## config.mk

```make
export PLATFORM = ihp-sg13g2
export DESIGN_NAME = interface_spimaster
export DESIGN_NICKNAME = d
export VERILOG_FILES = /design/src/rtl/interface_spimaster.sv
export SDC_FILE = /design/constraint.sdc
export NUM_CORES = 1
export LEC_CHECK = 0
export ABC_AREA = 1
export BUFFER_PORTS_ARGS = -buffer_cell sg13g2_buf_2
export CAP_MARGIN = 20
export CORE_UTILIZATION = 33
export DETAILED_ROUTE_END_ITERATION = 16
export GPL_TIMING_DRIVEN = 0
export SLEW_MARGIN = 15
export SYNTH_ARGS = -nofsm -noshare
export SYNTH_HDL_FRONTEND = slang
export SYNTH_SLANG_ARGS = --single-unit
```

## constraint.sdc

```tcl
create_clock -name clk -period 0.93 [get_ports clk]
set_input_delay 0.093 -clock clk [delete_from_list [all_inputs] [get_ports clk]]
set_output_delay 0.093 -clock clk [all_outputs]
set_load 0.05 [all_outputs]
```

## src/rtl/interface_spimaster.sv

```systemverilog
// SPI mode-0 master: shifts one BUFFER_SIZE-bit frame out MSB first while capturing the reply,
// then flags whether the reply header matches MSGID.
module interface_spimaster #(
  parameter int unsigned BUFFER_SIZE = 64,
  parameter logic [31:0] MSGID       = 32'h74697277,
  parameter int unsigned CLK_DIV     = 4
) (
  input  logic                   clk,
  input  logic                   rst_n,
  input  logic                   start,
  input  logic [BUFFER_SIZE-1:0] tx_data,
  output logic [BUFFER_SIZE-1:0] rx_data,
  output logic                   rx_valid,
  output logic                   done,
  output logic                   busy,
  output logic                   SPI_SCK,
  output logic                   SPI_SSEL,
  output logic                   SPI_MOSI,
  input  logic                   SPI_MISO
);

  localparam int unsigned CntW = $clog2(BUFFER_SIZE + 1);
  localparam int unsigned DivW = $clog2(CLK_DIV);

  typedef enum logic [2:0] {StIdle, StSetup, StHigh, StLow, StGap} state_e;

  state_e                 state_q, state_d;
  logic [DivW-1:0]        div_q, div_d;
  logic [CntW-1:0]        bit_cnt_q, bit_cnt_d;
  logic [BUFFER_SIZE-1:0] tx_shift_q, tx_shift_d;
  logic [BUFFER_SIZE-1:0] rx_shift_q, rx_shift_d;
  logic                   miso_meta_q, miso_sync_q;
  logic                   sck_q, ssel_q, mosi_q, busy_q, done_q, rx_valid_q;
  logic [BUFFER_SIZE-1:0] rx_data_q;
  logic                   div_last, in_frame, gap_entry;

  assign div_last  = (div_q == DivW'(CLK_DIV - 1));
  assign in_frame  = (state_q == StSetup) || (state_q == StHigh) || (state_q == StLow);
  assign gap_entry = (state_q == StGap) && (div_q == '0);

  always_comb begin
    state_d    = state_q;
    div_d      = div_last ? '0 : div_q + 1'b1;
    bit_cnt_d  = bit_cnt_q;
    tx_shift_d = tx_shift_q;
    rx_shift_d = rx_shift_q;
    case (state_q)
      StIdle: begin
        div_d = '0;
        if (start) begin
          tx_shift_d = tx_data;
          bit_cnt_d  = '0;
          state_d    = StSetup;
        end
      end
      StSetup: if (div_last) state_d = StHigh;
      StHigh: begin
        // Sample at the end of the high phase; the falling edge shifts the next bit out.
        if (div_last) begin
          rx_shift_d = {rx_shift_q[BUFFER_SIZE-2:0], miso_sync_q};
          bit_cnt_d  = bit_cnt_q + 1'b1;
          tx_shift_d = tx_shift_q << 1;
          state_d    = StLow;
        end
      end
      StLow: begin
        if (div_last) state_d = (bit_cnt_q == CntW'(BUFFER_SIZE)) ? StGap : StHigh;
      end
      StGap: if (div_last) state_d = StIdle;
      default: state_d = StIdle;
    endcase
  end

  always_ff @(posedge clk or negedge rst_n) begin
    if (!rst_n) begin
      state_q     <= StIdle;
      div_q       <= '0;
      bit_cnt_q   <= '0;
      tx_shift_q  <= '0;
      rx_shift_q  <= '0;
      miso_meta_q <= 1'b0;
      miso_sync_q <= 1'b0;
    end else begin
      state_q     <= state_d;
      div_q       <= div_d;
      bit_cnt_q   <= bit_cnt_d;
      tx_shift_q  <= tx_shift_d;
      rx_shift_q  <= rx_shift_d;
      miso_meta_q <= SPI_MISO;
      miso_sync_q <= miso_meta_q;
    end
  end

  // Pin-facing outputs are flopped from the current state, so they trail it by one cycle.
  always_ff @(posedge clk or negedge rst_n) begin
    if (!rst_n) begin
      sck_q      <= 1'b0;
      ssel_q     <= 1'b1;
      mosi_q     <= 1'b0;
      busy_q     <= 1'b0;
      done_q     <= 1'b0;
      rx_data_q  <= '0;
      rx_valid_q <= 1'b0;
    end else begin
      sck_q  <= (state_q == StHigh);
      ssel_q <= !in_frame;
      mosi_q <= in_frame ? tx_shift_q[BUFFER_SIZE-1] : 1'b0;
      busy_q <= (state_q != StIdle);
      done_q <= gap_entry;
      if (gap_entry) begin
        rx_data_q  <= rx_shift_q;
        rx_valid_q <= (rx_shift_q[BUFFER_SIZE-1 -: 32] == MSGID);
      end
    end
  end

  assign SPI_SCK  = sck_q;
  assign SPI_SSEL = ssel_q;
  assign SPI_MOSI = mosi_q;
  assign busy     = busy_q;
  assign done     = done_q;
  assign rx_data  = rx_data_q;
  assign rx_valid = rx_valid_q;

endmodule

```

# After elaboration in Yosys (flattened, before gate mapping)
# Index checks and enable logic that the tools add are counted.
dict set report word_totals {
  latch_bits 0
  mem_count 0
  input_bits 68
  romBits 0
  elab_cells 55
  out_inout_bits 70
  ram_bits 0
  regBits 212
}
dict set report op_classes {
  n_mux 16
  n_eq_ne 12
  mul 0
  n_shift 0
  div_mod_pow 0
  bitwise_logic 0
  n_lt_le_gt_ge 0
  reduce_logical 11
  add_sub_neg 2
}
# cell count
set ops {}
lappend ops {{$mux W64} 2}
lappend ops {{$pmux W64 S2} 1}
lappend ops {{$eq A32 B31 Y1 const B} 1}
lappend ops {{$mux W3} 6}
lappend ops {{$pmux W3 S5} 1}
lappend ops {{$mux W7} 2}
lappend ops {{$pmux W7 S2} 1}
lappend ops {{$ne A2 B2 Y1 const B} 5}
lappend ops {{$add A7 B1 Y7 const B} 1}
lappend ops {{$eq A7 B7 Y1 const B} 1}
lappend ops {{$eq A3 B2 Y1 const B} 2}
lappend ops {{$reduce_and A5 Y1} 1}
lappend ops {{$mux W2} 2}
lappend ops {{$eq A3 B1 Y1 const B} 1}
lappend ops {{$eq A3 B3 Y1 const B} 1}
lappend ops {{$logic_not A3 Y1} 1}
lappend ops {{$reduce_and A3 Y1} 1}
lappend ops {{$reduce_bool A3 Y1} 1}
lappend ops {{$add A2 B1 Y2 const B} 1}
lappend ops {{$eq A2 B2 Y1 const B} 1}
lappend ops {{$logic_not A2 Y1} 1}
lappend ops {{$logic_or A1 B1 Y1} 2}
lappend ops {{$reduce_and A2 Y1} 1}
lappend ops {{$reduce_bool A2 Y1} 1}
lappend ops {{3 further kinds} 3}

# Depth between registers and ports, before layout
# Gate-level depths: netlist of the first run.
dict set report logic_depth {
  ltp_word 4
  depth_mapped 11
  depth_no_buf 8
}

# Least setup slack after synthesis of the first run
# No wires, ideal clock.
dict set report synth_timing {
  kind {register to register}
  start {register state_q[0]}
  end {register tx_shift_q[10]}
  setup_time_ns 0.126
  arrival_ns 0.836
  path_buffers 4
  period_less_slack_ns 0.962
  slack_ns -0.032
  path_stages_with_launch 12
  required_ns 0.804
  path_cell_list {dfrbpq_1 -> nor2_2 -> nand2_2 -> inv_2 -> nand2_1 -> buf_2 -> nand2_2 -> buf_8 -> buf_16 -> buf_16 -> nand2_2 -> o21ai_1}
}
dict set report synth_between {
  elab_chain_cells 3
}
# item line
set synth_lines {}
lappend synth_lines {{start: declaration} 27} ;# state_e state_q, state_d;
lappend synth_lines {{start signal: assignment} 76} ;# state_q <= StIdle;
lappend synth_lines {{start signal: assignment} 84} ;# state_q <= state_d;
lappend synth_lines {{$eq A3 B2 Y1 / $logic_not A3 Y1 (equally long branches)} 47} ;# case (state_q)
lappend synth_lines {{$ne A2 B2 Y1 (no source line) / $reduce_bool A2 Y1 (equally long branches)} n/a}
lappend synth_lines {{$reduce_and A3 Y1 (no source line)} n/a}
lappend synth_lines {{end signal: assignment} 87} ;# tx_shift_q <= tx_shift_d;
lappend synth_lines {{end: declaration} 30} ;# logic [BUFFER_SIZE-1:0] tx_shift_q, tx_shift_d;
# Several ways; a longest one is shown, not always the timed one.
# A chain may end at the register's enable or synchronous reset.

# Worst setup path after layout of the first run
dict set report layout_timing {
  start {register state_q[2]}
  end {register tx_shift_q[10]}
}
# Same word-level chain as after synthesis.

==> results.md, run 1 <==
Floorplanning:
- From left edge to right edge, the die measures approximately 260 um.
- The floorplan die area is 0.0681 mm^2.
- The number of placement rows is 59.
- The tap cell instance count is 0.
- The I/O pin total is 138.
- For this configuration, the core starts out at a cell density of 33.5%.
- The floorplan die height is 261 um.
- The core box area is 0.0503 mm^2.

STA:
- The highest attainable clock frequency is 809 MHz.
- Setup repair after global routing could not meet its margin everywhere.
- The worst-case headroom to the max-slew limit is between 80% and 90%.
- The number of slew-limit violations in the final report is 0.
- The worst path in the final design needs a cycle of about 1.2 ns, including I/O delays and setup.
- Of the available clock period, the critical path in the final layout requires 133%.
- Across the routed clock network, the largest skew measured is around 0.012 ns.
- For the final routed database, the setup TNS stands at -39.77 ns.
- Setup violations remaining at the end of the flow were counted as ~200.
- Across all setup checks in the final design, the least slack found is -0.307 ns.
- The total count of hold-check failures in the final report is 0.
- The worst-margin pin slew is between 0.2 and 0.3 ns.
- The max-fanout violation count was 0.
- Across all hold checks on the routed design, the worst slack comes to 0.0410 ns.

Clock network:
- The buffer type at the clock tree root is buf_8.
- Clock-pin slew was measured on the worst setup and hold paths at about 0.030 ns.
- At the later pin of the worst-skew pair, clock insertion delay measures roughly 0.30 ns.
- The number of clock buffers added by TritonCTS is 32.
- TritonCTS built the clock tree.
- The maximum count of clock buffers along a single path is 3.
- The H-tree depth is 2.
- The sink count of the clock tree is 212.

Critical path:
- The kind of end point of the critical path is a register.
- The worst-path maximum fanout is 8.
- On the critical path, the stage with the largest delay is an instance of dfrbpq_2.
- STA puts the critical path data arrival time at between 1 and 1.5 ns.
- The largest incremental delay on the critical path is approximately 0.20 ns.
- In this design, the critical path's most frequently occurring cell is buf_16.
- The nature of the critical path startpoint is a register.
- The worst setup path is of the register to register kind.
- The required time of the critical path is about 1.1 ns.
- Walking the worst path, the cells encountered are nor2_2 > nand2_2 > buf_8 > buf_16 > buf_16 > buf_16 > buf_16 > buf_16 > o21ai_1 > nand2_2 > o21ai_1.

Power:
- The peak supply drop is around 13000 uV.
- The overall power consumption is 19.7 mW.
- Dividing total power by cell area gives a power density of between 700 and 800 mW/mm^2.
- Summed over all cells, the static leakage comes to between 1500 and 2000 nW.

Global route:
- The total overflow left after global routing is 0.
- Global routing used 6.71% of the available tracks across all layers.
- The number of antenna violations at the first check in global routing is 0.
- The first global-routing pass estimated ~54000 um of wire.
- The number of global-route vias before repair came to 7981.
- Entering global routing, the biggest net connects 11 pins.

Synthesis:
- The number of cells produced by synthesis is about 1000.
- Among all flip-flop cells after synthesis, the most frequent one is dfrbpq_1.
- Counting distinct cell types in the post-synthesis netlist gives 25.
- Of the post-synthesis cell area, the part taken by muxes is less than 1%.
- The net count after synthesis is around 1100.
- The post-synthesis compound-gate area fraction is ~14%.
- The summed instance area of the synthesized netlist is between 0.015 and 0.02 mm^2.
- The synthesized design devotes to its leading area cell type between 60% and 70% of total area.
- After Yosys synthesis, XOR and XNOR cells account for 0% of the synthesized area.
- The synthesized netlist devotes between 10% and 20% of its cell area to simple gates.
- The largest total area in the synthesized netlist belongs to dfrbpq_1.
- The sequential-to-total area share from yosys stat is approximately 62%.
- Each instance of the synthesized netlist takes up on average 16.9 um^2.
- Sorting the synthesized cells by how often they occur yields o21ai_1, nand2_1, dfrbpq_1.
- In this run, synthesis produced a sequential element count of roughly 210.
- For this run, the number of Yosys warnings is 1.
- In the post-synthesis netlist, the biggest area contributors are dfrbpq_1, o21ai_1, nand2_1.
- By area, the combinational part of the netlist is dominated by simple AND/OR/NAND/NOR gates.
- The most repeated cell in the gate-level netlist after synthesis is o21ai_1.

Final layout:
- The number of nets in the finished design is 1396.
- The area growth from synthesis to layout is 47.1%.
- The utilization after layout is approximately 49%.
- Cells with a size suffix above 1 make up between 30% and 40% of the layout.
- The final standard cell count with taps included and fillers excluded is between 1000 and 1500.
- The number of antenna diodes is 0.

Drt:
- In the routed design, unresolved DRC markers number 0.
- Dividing the detail-routed via count by the number of cells gives 5.74.
- The Metal3 wire length is 16300 um.
- Before antenna repair, the detailed router went through 4 iterations.
- After detailed routing, the wire length on Metal2 is 19600 um.
- The first routing iteration left a little over 300 violations.
- After detailed routing, the average wire length per cell comes to 27.4 um.
- The final layout contains routed wiring with a total length of approximately 36000 um.
- The Metal4 wire length is between 500 and 600 um.
- The via count of the routed design is ~7600.
- The post-detailed-route count of antenna-violating nets is 0.

Flow run:
- The reported max-cap violation count is 0.

Placement:
- Summed over all nets, the half-perimeter wirelength after detailed placement is roughly 26000 um.
- The number of port buffers is 137.
- The number of placed instances, taps included, is approximately 1200.
- The routability congestion estimate is approximately 0.51.

Run status:
- The final reports fail on negative setup slack.
- The run finished, with violations left.

Min path:
- The path class of the tightest hold or removal check is primary input to register.
power breakdown:
group	total, mW	switching (mW)	internal [mW]
clock	7.39	2.64	4.75
combinational	0.378	0.236	0.141
sequential	11.9	0.00468	11.9
total	19.7	2.88	16.8
final timing paths:
check	start	to	slack (ns)	cells past startpoint
max	state_q[2]	tx_shift_q[10]	-0.31	11
min	tx_data[13]	tx_shift_q[13]	0.04	5
max reg2reg	state_q[2]	tx_shift_q[10]	-0.31	11
min reg2reg	miso_meta_q	miso_sync_q	0.19	0
max in group asynchronous	rst_n	tx_shift_q[29]	0.04	5
min in group asynchronous	rst_n	rx_data[53]	0.19	2
cells in the final DEF (no fill, tap or decap), types with 2 or more instances in the layout:
master	synthesis	layout
a21oi_2	0	5
buf_1	14	62
buf_16	3	116
buf_2	24	154
buf_4	10	8
buf_8	8	48
dfrbpq_1	212	208
dfrbpq_2	0	4
dlygate4sd3_1	0	2
inv_1	136	132
inv_2	3	5
inv_4	0	2
nand2_1	254	188
nand2_2	25	91
nand2b_1	4	4
nand3_1	2	2
nor2_1	15	11
nor2_2	2	6
nor3_1	9	7
nor3_2	1	3
nor4_1	4	4
o21ai_1	258	258
per-stage QoR:
step / instance area (um^2) / worst slack [ns]
after global placement: 18100 / -2.12
final: 24800 / -0.307
after detailed placement: 18800 / -0.909
after global routing: 24800 / -0.342
after CTS: 23300 / -0.240
after floorplan: 16900 / -0.0134
worst max-delay path: cells and delay by family (launching register included):
kind / cells / cell delay [ns]
AOI/OAI and AO/OA: 2 / 0.19
buffers and inverters: 6 / 0.47
DFF: 1 / 0.20
and+or+nand+nor: 3 / 0.24
final cells by class:
cell class              instances  area, um^2
plain buffers                  49        1670
clock buffers                  33        1390
clock inverters                 1        10.9
fillers                      2704       25500
inverters                     139         784
multi-input cells             586        5200
flip-flops and latches        212       10400
repair buffers                308        5330
routing by layer:
metal	share of wire, %	vias up	track usage [%]
Metal5	0.011	-	0
Metal4	1.4	2	0.0823
Metal3	45	85	10.9
Metal2	54	3513	16.4
Metal1	-	4017	-
cells by family after synthesis:
family	count (synthesis)
flip-flops	212
AO/OA/AOI/OAI	265
AND/OR/NAND/NOR	320
multiplexers	1
buffers and inverters	198
timing repair:
item | 4_1_cts | 5_1_grt
gates resized for setup | 304 | 151
hold buffers | 2 | 0
endpoints found under the setup margin | 217 | 212
hold endpoints to repair | 2 | 0
pin swaps | 26 | 44
setup buffers | 42 | 40
flip-flops by register name, indices dropped and copies added (netlist names):
register,flops
busy,1
bit_cnt_q,7
done,1
miso_sync_q,1
SPI_MOSI,1
div_q,2
state_q,3
rx_data,64
SPI_SCK,1
rx_valid,1
miso_meta_q,1
SPI_SSEL,1
tx_shift_q,64
rx_shift_q,64
Power figures use the tool's default switching activity.
==> run 2, diff against run 1 <==
Settings changed: ABC_CLOCK_PERIOD_IN_PS from default to 930, CELL_PAD_IN_SITES_DETAIL_PLACEMENT from default to 0, CELL_PAD_IN_SITES_GLOBAL_PLACEMENT from default to 1, PLACE_DENSITY_LB_ADDON from default to 0.1, RECOVER_POWER from default to 25.
==> results.md, run 2 (synthesized netlist as in run 1, its figures left out) <==
Floorplanning:
- The I/O pin total was 138 (unchanged).
- The core box area is 0.0503 mm^2 (unchanged).
- The tap cell instance count is 0 (unchanged).
- The initial cell density of the core came to 33.5% (unchanged).
- The horizontal die dimension is 261 um (unchanged).
- The floorplan die height is 261 um (unchanged).
- The number of placement rows is 59 (unchanged).
- The floorplan die area was 0.0681 mm^2 (unchanged).

Clock network:
- The buffer type at the clock tree root is buf_8 (unchanged).
- The number of buffers created by CTS is 32 (unchanged).
- The clock tree from TritonCTS is built (unchanged).
- The sink count of the clock tree came to 212 (unchanged).
- The maximum count of clock buffers along a single path was 3 (unchanged).
- The clock network latency to the later pin of the worst-skew pair was 0.30 ns (about the same).
- The H-tree depth is 2 (unchanged).
- The clock input transition at the sequential cells of the worst setup and hold paths is 0.03 ns (about the same).

Critical path:
- The startpoint-to-endpoint class of the critical path is register to register (unchanged).
- The kind of end point of the critical path is a register (unchanged).
- The nature of the critical path startpoint is a register (unchanged).
- The critical path arrival is 1.35 ns (was 1.40 ns).
- The required time of the critical path was 1.09 ns (was 1.10 ns).
- The worst-path maximum fanout is 6 (was 8).
- The setup slack of the worst register-to-register path came to -0.26 ns (was -0.31 ns).

Drt:
- The Metal4 wire length is 108 um (was 508 um).
- The count of unresolved DRC violations after routing is 0 (unchanged).
- The wire length on Metal2 is 20600 um (was 19600 um).
- The detailed router's first-iteration violation count came to 255 (was 306).
- The total iterations of the first detailed-routing run is 4 (unchanged).
- The mean routed wirelength per cell is 27.7 um (was 27.4 um).
- The post-detailed-route count of antenna-violating nets is 0 (unchanged).
- The routed via count divided by cell count is 5.48 (was 5.74).
- The Metal3 wire length is 16200 um (was 16300 um).
- The wire length after detailed routing is 36800 um (was 36400 um).
- The highest routing layer actually used is Metal5 (unchanged).
- The via count of the routed design came to 7286 (was 7617).

STA:
- The number of slew-limit violations in the final report is 0 (unchanged).
- The final clock skew came to 0.00563 ns (was 0.0120 ns).
- The final number of setup-violating endpoints is 208 (was 202).
- The max-fanout violation count was 0 (unchanged).
- The portion of the clock cycle consumed by the worst path in the final layout came to 128% (was 133%).
- The worst-case headroom to the max-slew limit is 90.1% (was 88.7%).
- The minimum clock period after layout is 1.19 ns (was 1.24 ns).
- The worst-margin pin slew was 0.247 ns (was 0.283 ns).
- Setup repair after global routing missed its margin: yes (unchanged).
- The summed negative setup slack over all endpoints is -31.95 ns (was -39.77 ns).
- The highest attainable clock frequency is 842 MHz (was 809 MHz).
- The total count of hold-check failures in the final report is 0 (unchanged).
- The worst path setup slack after routing is -0.258 ns (was -0.307 ns).
- The minimum hold slack is 0.0338 ns (was 0.0410 ns).

Final layout:
- The most common cell after layout, fill and taps aside is o21ai_1 (unchanged).
- The area of all placed cells without fillers is 0.0250 mm^2 (was 0.0248 mm^2).
- The fraction of final layout cells sized beyond drive strength 1 was 35.1% (was 33.4%).
- The number of antenna diodes came to 0 (unchanged).
- The post-synthesis to final-layout area growth is 48.5% (was 47.1%).
- Commonest cells after routing, fill and taps aside: o21ai_1, dfrbpq_1, nand2_1 (unchanged).
- The number of nets in the finished design was 1397 (was 1396).

Power:
- The switching part of the total power is 14.6% (about the same).
- The total leakage power is 1810 nW (was 1850 nW).
- The share of power burned in registers is 60.6% (about the same).
- The power spent charging and discharging nets was 2.89 mW (was 2.88 mW).
- The overall power consumption was 19.7 mW (about the same).
- The share of total power in combinational logic is 1.9% (about the same).
- The portion of total power attributed to the clock network came to 37.6% (was 37.5%).
- The internal portion of total power came to 16.8 mW (about the same).
- The total power density per cell area is 788 mW/mm^2 (was 795 mW/mm^2).
- The peak supply drop is 21400 uV (was 13100 uV).

Flow run:
- The reported max-cap violation count is 0 (unchanged).

Global route:
- The number of antenna violations at the first check in global routing came to 0 (unchanged).
- The number of global-route vias before repair was 8106 (was 7981).
- The remaining global-route overflow came to 0 (unchanged).
- The total track usage was 6.97% (was 6.71%).
- The global-route wire length before repair is 56000 um (was 54400 um).
- The pin count of the biggest net entering global routing is 9 (was 11).

Placement:
- The detailed placement HPWL is 26500 um (was 25700 um).
- The routability congestion estimate came to 0.490 (was 0.515).
- The instance area after placement was 0.0188 mm^2 (about the same).
- The number of port buffers is 137 (unchanged).

Run status:
- Result of the run: finished with violations (unchanged).
- Failing checks: negative setup slack (unchanged).

Min path:
- The type of the worst min-delay path was primary input to register (unchanged).
-- run 2: cell count changes in the layout (fill, tap and decap cells not counted) --
| cell | change |
|---|---|
| buf_16 | +5 |
| buf_2 | -3 |
| buf_1 | +2 |
| inv_2 | -1 |
| inv_1 | +2 |
| inv_8 | -1 |
| buf_4 | -1 |
| nand2_2 | +26 |
| buf_8 | -2 |
| nand2_1 | -26 |
-- run 2: path summary, 6_finish.rpt --
path / start / to / cells past startpoint
min in group asynchronous: rst_n / tx_shift_q[30] / 2
worst max register to register: state_q[2] / tx_shift_q[59] / 11
worst min-delay path: tx_data[60] / tx_shift_q[60] / 5
worst min register to register: miso_meta_q / miso_sync_q / 0
worst max-delay path: state_q[2] / tx_shift_q[59] / 11
max in group asynchronous: rst_n / rx_data[52] / 5
-- run 2: stage by stage --
step	instances	utilization [%]	setup slack (ns)
after CTS	1307	46.3	-0.252
after global placement	1133	36.0	-2.23
after detailed placement	1227	37.3	-0.962
after floorplan	996	-	-0.0134
final	1329	49.7	-0.258
after global routing	1329	49.7	-0.356
-- run 2: area by class of cell --
cell class	count	area, um^2
Timing Repair Buffer	311	5470
Buffer	47	1680
Clock buffer	33	1390
Multi-Input combinational cell	586	5300
Fill cell	2863	25300
Sequential cell	212	10400
Inverter	139	769
Clock inverter	1	10.9
-- run 2: critical path: stages (launching register included) --
cell and delay [ns]:
dfrbpq_2 0.20, nor2_2 0.06, nand2_2 0.08, buf_8 0.10
buf_16 0.08, buf_16 0.07, buf_16 0.08, buf_16 0.07
buf_16 0.07, o21ai_1 0.10, nand2_1 0.08, o21ai_1 0.06
-- run 2: power by group through the flow --
| stage | registers [mW] | clock network, mW | logic, mW |
|---|---|---|---|
| CTS | 11.9 | 7.53 | 0.377 |
| global route | 11.9 | 7.86 | 0.417 |
| detailed placement | 12.0 | 0 | 0.363 |
| floorplan | 12.0 | 0 | 0.0799 |
| finish | 11.9 | 7.41 | 0.369 |
| global placement | 12.1 | 0 | 0.322 |
-- run 2: what timing repair did --
action,4_1_cts,5_1_grt
resized for setup,305,186
endpoints found under the setup margin,274,239
pin swaps,31,38
hold buffers,2,0
setup buffers,55,37
hold endpoints to repair,2,0
-- run 2: per-layer routing --
layer / up-vias / global-route usage [%]
Metal2: 3229 / 17.2
Metal3: 21 / 11.3
Metal4: 3 / 0
Metal1: 4033 / -
Metal5: - / 0
